--- src/rtl/kp_scanner.sv ---
// 4x4 keypad scanner: column scan, row synchronizer, press/release debounce, key-valid strobe.
// Optional build macro KP_HEX_MAP_EN maps {row,col} to the hex keypad legend instead of the raw code.
module kp_scanner #(
  parameter int SCAN_DIV = 1000,
  parameter int DB_CNT   = 20000
) (
  input  logic       clk,
  input  logic       rst_n,
  input  logic [3:0] row,
  output logic [3:0] col,
  output logic [3:0] key,
  output logic       ena
);

  localparam int DIV_W = $clog2(SCAN_DIV);
  localparam int DB_W  = $clog2(DB_CNT);
  localparam logic [DIV_W-1:0] DIV_LAST = DIV_W'(SCAN_DIV - 1);
  localparam logic [DB_W-1:0]  DB_LAST  = DB_W'(DB_CNT - 1);

  typedef enum logic [1:0] {SCAN, PRESS_DB, HELD, REL_DB} state_t;

  state_t           state_q, state_d;
  logic [1:0]       rst_sync_q;
  logic             arst_n;
  logic [3:0]       rs_meta_q, rs_q;
  logic [DIV_W-1:0] div_q, div_d;
  logic [DB_W-1:0]  db_q, db_d;
  logic [3:0]       col_q, col_d;
  logic [3:0]       cap_q, cap_d;
  logic [1:0]       caprow_q, caprow_d;
  logic [3:0]       key_q, key_d;
  logic             ena_q, ena_d;

  function automatic logic [1:0] low_idx(input logic [3:0] v);
    if (!v[0])      return 2'd0;
    else if (!v[1]) return 2'd1;
    else if (!v[2]) return 2'd2;
    else            return 2'd3;
  endfunction

  function automatic logic [3:0] rot_col(input logic [3:0] c);
    return {c[2:0], c[3]};
  endfunction

`ifdef KP_HEX_MAP_EN
  function automatic logic [3:0] key_code(input logic [1:0] r, input logic [1:0] c);
    case ({r, c})
      4'h0: return 4'h1;
      4'h1: return 4'h2;
      4'h2: return 4'h3;
      4'h3: return 4'hA;
      4'h4: return 4'h4;
      4'h5: return 4'h5;
      4'h6: return 4'h6;
      4'h7: return 4'hB;
      4'h8: return 4'h7;
      4'h9: return 4'h8;
      4'hA: return 4'h9;
      4'hB: return 4'hC;
      4'hC: return 4'hE;
      4'hD: return 4'h0;
      4'hE: return 4'hF;
      default: return 4'hD;
    endcase
  endfunction
`else
  function automatic logic [3:0] key_code(input logic [1:0] r, input logic [1:0] c);
    return {r, c};
  endfunction
`endif

  // Reset asserts asynchronously but releases two clocks after rst_n rises.
  always_ff @(posedge clk or negedge rst_n) begin
    if (!rst_n) rst_sync_q <= 2'b00;
    else        rst_sync_q <= {rst_sync_q[0], 1'b1};
  end
  assign arst_n = rst_sync_q[1];

  always_ff @(posedge clk or negedge arst_n) begin
    if (!arst_n) begin
      state_q   <= SCAN;
      rs_meta_q <= 4'hF;
      rs_q      <= 4'hF;
      div_q     <= '0;
      db_q      <= '0;
      col_q     <= 4'b1110;
      cap_q     <= 4'hF;
      caprow_q  <= 2'd0;
      key_q     <= 4'h0;
      ena_q     <= 1'b0;
    end else begin
      state_q   <= state_d;
      rs_meta_q <= row;
      rs_q      <= rs_meta_q;
      div_q     <= div_d;
      db_q      <= db_d;
      col_q     <= col_d;
      cap_q     <= cap_d;
      caprow_q  <= caprow_d;
      key_q     <= key_d;
      ena_q     <= ena_d;
    end
  end

  always_comb begin
    state_d = state_q;
    case (state_q)
      SCAN:     if (div_q == DIV_LAST && rs_q != 4'hF) state_d = PRESS_DB;
      PRESS_DB: if (rs_q != cap_q)                     state_d = SCAN;
                else if (db_q == DB_LAST)              state_d = HELD;
      HELD:     if (rs_q == 4'hF)                      state_d = REL_DB;
      REL_DB:   if (rs_q != 4'hF)                      state_d = HELD;
                else if (db_q == DB_LAST)              state_d = SCAN;
      default:                                         state_d = SCAN;
    endcase
  end

  // Counters clear on every entry and stop at their terminal value, so they never wrap.
  always_comb begin
    div_d    = div_q;
    db_d     = db_q;
    col_d    = col_q;
    cap_d    = cap_q;
    caprow_d = caprow_q;
    key_d    = key_q;
    ena_d    = ena_q;
    case (state_q)
      SCAN: begin
        if (div_q == DIV_LAST) begin
          div_d = '0;
          if (rs_q != 4'hF) begin
            cap_d    = rs_q;
            caprow_d = low_idx(rs_q);
            db_d     = '0;
          end else begin
            col_d = rot_col(col_q);
          end
        end else begin
          div_d = div_q + 1'b1;
        end
      end
      PRESS_DB: begin
        if (rs_q != cap_q) begin
          col_d = rot_col(col_q);
          div_d = '0;
        end else if (db_q == DB_LAST) begin
          key_d = key_code(caprow_q, low_idx(col_q));
          ena_d = 1'b1;
        end else begin
          db_d = db_q + 1'b1;
        end
      end
      HELD: begin
        if (rs_q == 4'hF) db_d = '0;
      end
      REL_DB: begin
        if (rs_q == 4'hF) begin
          if (db_q == DB_LAST) begin
            ena_d = 1'b0;
            col_d = rot_col(col_q);
            div_d = '0;
          end else begin
            db_d = db_q + 1'b1;
          end
        end
      end
      default: ;
    endcase
  end

  assign col = col_q;
  assign key = key_q;
  assign ena = ena_q;

endmodule

--- config.mk ---
export PLATFORM = ihp-sg13g2
export DESIGN_NAME = kp_scanner
export DESIGN_NICKNAME = d
export VERILOG_FILES = /design/src/rtl/kp_scanner.sv
export SDC_FILE = /design/constraint.sdc
export NUM_CORES = 1
export LEC_CHECK = 0
export BUFFER_PORTS_ARGS = -buffer_cell sg13g2_buf_4
export CAP_MARGIN = 40
export CORE_MARGIN = 35
export CORE_UTILIZATION = 55
export CTS_BUF_LIST = sg13g2_buf_8
export CTS_CLUSTER_SIZE = 8
export DETAILED_ROUTE_END_ITERATION = 6
export PLACE_DENSITY = 0.78
export REMOVE_ABC_BUFFERS = 1
export SYNTH_ARGS = -nofsm -noshare
export SYNTH_HDL_FRONTEND = slang
export SYNTH_SLANG_ARGS = --single-unit
--- constraint.sdc ---
create_clock -name clk -period 1.3 [get_ports clk]
set_input_delay 0.065 -clock clk [delete_from_list [all_inputs] [get_ports clk]]
set_output_delay 0.065 -clock clk [all_outputs]
set_load 0.05 [all_outputs]
==> results of run 1 <==
==> placed cells by master, fill, tap and decap left out, types with 9 or more instances in the layout <==
master and instances:
buf_4 15, o21ai_1 21, buf_8 12, nand2_1 15, buf_1 54, dfrbpq_1 44, nand3_1 10, a21oi_1 18
buf_2 9, mux2_1 15, nor2_1 16, inv_1 24
==> repair_timing <==
action,CTS,global route
cloned,0,0
setup endpoints to repair,15,34
resized for setup,3,23
setup buffers,3,14
endpoints found under the hold margin,3,0
hold buffers,3,0
pin swaps,5,24
==> layout make-up <==
| cell class | count | area share |
|---|---|---|
| Sequential cell | 52 | 0.4531 |
| Multi-Input combinational cell | 171 | 0.3415 |
| Timing Repair Buffer | 84 | 0.1435 |
| Clock buffer | 9 | 0.03755 |
| Inverter | 20 | 0.01926 |
| Clock inverter | 4 | 0.003851 |
| Tie cell | 1 | 0.001284 |
==> kinds of logic (layout without fill, tap and decap cells) <==
logic type,count (synthesis),after routing,synth area share
muxes,15,15,0.05878
buffers and inverters,29,117,0.04546
and+or+nand+nor,91,91,0.1928
other,1,1,0.001567
xor gates and xnor gates,9,9,0.02821
DFF,52,52,0.5502
AOI/OAI and AO/OA,56,56,0.1230
==> through the flow <==
step                      instances  area, sq um
final                           341         5654
after global routing            341         5654
after CTS                       328         5465
after detailed placement        309         5137
after global placement          309         5137
after floorplan                 244         4529
==> worst max-delay path, cell delays in order, from the launching register on <==
cell and delay (ns):
dfrbpq_2 0.19, nand3_1 0.17, nor4_2 0.20, a21o_1 0.16, o21ai_1 0.09, buf_2 0.12
or3_1 0.15, a21oi_2 0.08
==> worst max path at each step <==
stage                         from  endpoint  depth (start not counted)
after floorplan           div_q[1]  db_q[10]                          6
after global placement    div_q[2]    col[1]                          8
after detailed placement  div_q[2]   db_q[9]                          6
after CTS                 div_q[7]   db_q[8]                          6
after global routing      div_q[2]   db_q[5]                          8
final                     div_q[7]   db_q[5]                          7
==> power breakdown <==
| group | total (uW) | internal (uW) | switching, uW |
|---|---|---|---|
| combinational | 53.5 | 25.0 | 28.5 |
| sequential | 2170 | 2160 | 8.43 |
| clock | 891 | 518 | 372 |
| total | 3120 | 2710 | 409 |
==> registers in the layout (all words and copies together), names as in the netlist <==
name,cells
col,4
ena,1
caprow_q,2
div_q,10
state_q,2
cap_q,4
db_q,15
rst_sync_q,2
key,4
rs_q,4
rs_meta_q,4
==> per-layer routing <==
layer	global-route usage	vias to the layer above	routed length (um)
Metal1	-	1110	-
Metal2	0.09975	915	4152
Metal3	0.06029	49	3279
Metal4	0	0	271
Metal5	0	-	0
==> reports/summary.txt, run 1 <==
status: finished, final reports clean
layout cell share with drive strength beyond 1: 0.1848
r2r setup slk: 0.01 ns
Setup crit end kind: register
Via density: 6.082
IO buf count: 14
Warnings, synthesis: 1
pwr/cell area: 551.2 mW/mm^2
Worst Reg-to-Reg Cells: 7
kind of critical path: reg2reg
Starting Density: 0.5809
top post-synthesis cells by area: dfrbpq_1, mux2_1, a21oi_1
final worst-path cycle share: 0.9891
CTS Sinks: 52
Netlist cell types: 34
antenna violations before repair: 0
GP Congestion: 0.4786
diode count: 0
Avg Inst Size Synth: 18.30 sq um
Final Core Density: 0.7093
Final Hold Vio Count: 0
CP max FO: 6
clock latency on the worst-skew pair: 0.18 ns
first-pass GRT wire length: 11840 um
Worst Clk Skew: 0.003643 ns
CTS tree: done
post-route ant nets: 0
Post-Syn Area: 0.004630 sq mm
Period minus WS final: 1.286 ns
max-fanout violation count: 0
chip height: 161.8 um
Synth top area share: 0.5502
H-tree depth: 3
HP Start: row[3]
Max Cap Viol: 0
count leader, synth: dfrbpq_1
Worst Path Required: 1.35 ns
Slew Viols, Final: 0
Hold Path Stages: 2
Synth-to-Final Area Change: 22.10%
leakage power total: 0.1801 uW
pin count of the biggest net entering global routing: 9
hpwl dp: 5527 um
Mapped Cells: 253
commonest cells in the netlist: dfrbpq_1, a21oi_1, o21ai_1, inv_1
Fmax: 777.7 MHz
final net count: 345
vias after detailed routing: 2074
Residual DRC: 0
worst hold path class: in2reg
storage element area: 0.002562 sq mm
sum of negative setup slack: 0 ns
row count: 23
overall power: 3116 uW
Well Taps: 0
register area share after synthesis: 0.5502
data arrival time of the critical path: 1.34 ns
reg2reg end: db_q[5]
area of the multi-input gates: 0.001931 sq mm
Fin Hold WS: 0.01292 ns
Startpoint Class: register
Worst R2R Start: div_q[7]
Die W: 161.8 um
grt ovf: 0
die area: 0.02616 sq mm
VDD IR max: 4181 uV
fill count: 373
DRT iter0 DRCs: 99
vias in the first global route: 1978
GRT Util Overall: 0.03898
Core Area: 0.007971 sq mm
drt wl/cell: 22.59 um
Detailed Route WL: 7704 um
final setup fails: 0
RSZ-0062 raised after global routing: yes
Worst slew margin: 0.9169
Worst-path clk slew: 0.03 ns
register bit count reported by yosys: 52
Root Driver: buf_8
Setup WS pre-CTS: -0.04396 ns
Num CTS Buffers: 9
Synth area leader: dfrbpq_1
hold path endpoint: rs_meta_q[3]
Slew @ Worst Pin: 0.2083 ns
Most used DFF post-synth: dfrbpq_1
Top Ports: 15
clk buf depth: 2
DR pass1 iterations: 4
setup ws final: 0.01418 ns
Power figures use the tool's default switching activity.
==> run 2, diff against run 1 <==
--- a/config.mk
+++ b/config.mk
@@ -8,11 +8,11 @@
 export BUFFER_PORTS_ARGS = -buffer_cell sg13g2_buf_4
 export CAP_MARGIN = 40
 export CORE_MARGIN = 35
-export CORE_UTILIZATION = 55
+export CORE_UTILIZATION = 32
 export CTS_BUF_LIST = sg13g2_buf_8
 export CTS_CLUSTER_SIZE = 8
 export DETAILED_ROUTE_END_ITERATION = 6
-export PLACE_DENSITY = 0.78
+export PLACE_DENSITY = 0.49
 export REMOVE_ABC_BUFFERS = 1
 export SYNTH_ARGS = -nofsm -noshare
 export SYNTH_HDL_FRONTEND = slang
==> run 2 against run 1 <==
  * The flow now finishes with violations (setup timing)
  * Sequential cell count did not move
  * First-iteration DRC count decreased by 39%
  * Worst setup slack worse by 0.015 ns
  * Power is 0.91% higher
  * Clock-buffer cell count is the same
  * Utilization down 29 points
  * Final cell count is 5.6% higher
  * Non-clock buffer count rose by 19
  * Worst hold slack improved by 0.050 ns
  * Combinational power grew 11%
==> reports/summary.txt, run 2 (synthesis results as in run 1) <==
Startpoint Class: register
H-tree depth: 3
Well Taps: 0
diode count: 0
Setup WS pre-CTS: -0.04278 ns
Residual DRC: 0
vias after detailed routing: 2085
cells along the critical path: nand3_1, buf_4, nor4_2, buf_2, buf_1, a21oi_2, a21oi_2, buf_2, a21o_1, a21oi_2
Top Ports: 15
Period minus WS final: 1.301 ns
gr busiest metal: Metal2
final worst-path cycle share: 1.000
Fmax: 768.9 MHz
RSZ-0062 raised after global routing: yes
Metal4 WL: 77 um
GR Layer Usage Metal4: 0
chip height: 190.3 um
Core Area: 0.01406 sq mm
CTS Sinks: 52
max-fanout violation count: 0
data arrival time of the critical path: 1.36 ns
Num CTS Buffers: 9
row count: 31
Metal3 WL: 3674 um
drt wl/cell: 22.64 um
status: finished with violations
layout cell share with drive strength beyond 1: 0.2056
Final Hold Vio Count: 0
storage element area: 0.002556 sq mm
first-pass GRT wire length: 12910 um
CP max stage delay: 0.18 ns
pwr/cell area: 535.3 mW/mm^2
DP Cell Count: 325
Starting Density: 0.3293
register name with the most flops: db_q
Top Registers: db_q: 15 flops, div_q: 10 flops
failing checks: setup timing
worst hold path class: in2async
DR pass1 iterations: 4
Via density: 5.792
vias in the first global route: 2161
Root Driver: buf_8
grt Metal2 use: 0.07200
Detailed Route WL: 8151 um
most frequent cells in the layout: buf_1, dfrbpq_1, inv_1
Largest register FFs: 15
leakage power total: 0.5464 uW
Critical-path top delay cell: dfrbpq_1
clock latency on the worst-skew pair: 0.18 ns
Setup crit end kind: register
pin count of the biggest net entering global routing: 9
most common cell after layout, fill and taps aside: buf_1
IO buf count: 14
fill count: 850
DRT iter0 DRCs: 60
Worst R2R Start: div_q[7]
CP dominant cell by count: a21oi_2
post-route ant nets: 0
area of the multi-input gates: 0.001958 sq mm
CP max FO: 6
CP Launch Point: div_q[7]
Metal3 Use GR: 0.05253
final net count: 364
final setup fails: 1
CTS tree: done
Max Cap Viol: 0
antenna violations before repair: 0
Slew Viols, Final: 0
Die W: 190.3 um
kind of critical path: reg2reg
clk buf depth: 2
Worst Path Required: 1.36 ns
GRT Util Overall: 0.03067
GP Congestion: 0.4695
grt ovf: 0
Layout Cells excl Fill: 360
hpwl dp: 5929 um
setup ws final: -0.0005809 ns
Worst-path clk slew: 0.03 ns
Slew @ Worst Pin: 0.2023 ns
VDD IR max: 4918 uV
Routed Metal2 length: 4399 um
die area: 0.03621 sq mm
Synth-to-Final Area Change: 26.88%
Worst Clk Skew: 0.003745 ns
Worst slew margin: 0.9193
## run 2: metrics by stage
step           power [uW]  cell area [sq um]  hold slack [ns]  setup TNS, ns    util
2_1_floorplan        2208               4529           0.1158        -0.6147       -
3_3_place_gp         2235               5282           0.1838        -0.2671  0.3756
3_5_place_dp         2236               5282           0.1842        -0.2889  0.3756
4_1_cts              3165               5655          0.05052      -0.006255  0.4022
5_1_grt              3237               5875          0.03903         -1.449  0.4178
6_report             3145               5875          0.06249     -0.0005809  0.4178
## run 2: metal layers
metal	share of wire	vias up
Metal1	-	1147
Metal2	0.54	916
Metal3	0.45	22
Metal4	0.0094	0
Metal5	0	-
## run 2: final cells by class
class | instances | share of cell area
sequential | 52 | 0.4351
timing repair buffer | 103 | 0.1720
multi-input combinational | 171 | 0.3332
clock inverter | 4 | 0.003706
inverter | 20 | 0.01853
clock buffer | 9 | 0.03613
tie | 1 | 0.001235
## run 2: power by group
group / total [uW] / switching, uW / internal (uW)
clock network: 915 / 395 / 519
registers: 2170 / 8.28 / 2160
logic: 59.6 / 29.6 / 29.9
total: 3140 / 433 / 2710
## run 2: path summary, 6_finish.rpt
check,endpoint,slack (ns),cells after the start
hold / removal,rst_sync_q[0],0.06,1
hold reg to reg,rs_q[3],0.19,0
setup / recovery,db_q[13],-0.0006,10
max in group asynchronous,div_q[0],0.51,2
min in group clk,rs_q[3],0.19,0
setup reg to reg,db_q[13],-0.0006,10
## run 2: what timing repair did
item / in CTS / in global routing
endpoints found under the hold margin: 4 / 0
setup buffers: 7 / 13
gates resized for setup: 3 / 29
hold buffers: 4 / 0
pin swaps: 7 / 37
endpoints found under the setup margin: 13 / 35
## run 2: critical path, delay by kind of cell, from the launching register on
kind | cells | cell delay [ns]
simple gates | 2 | 0.23
buf+inv | 4 | 0.40
compound gates | 4 | 0.38
flops | 1 | 0.18
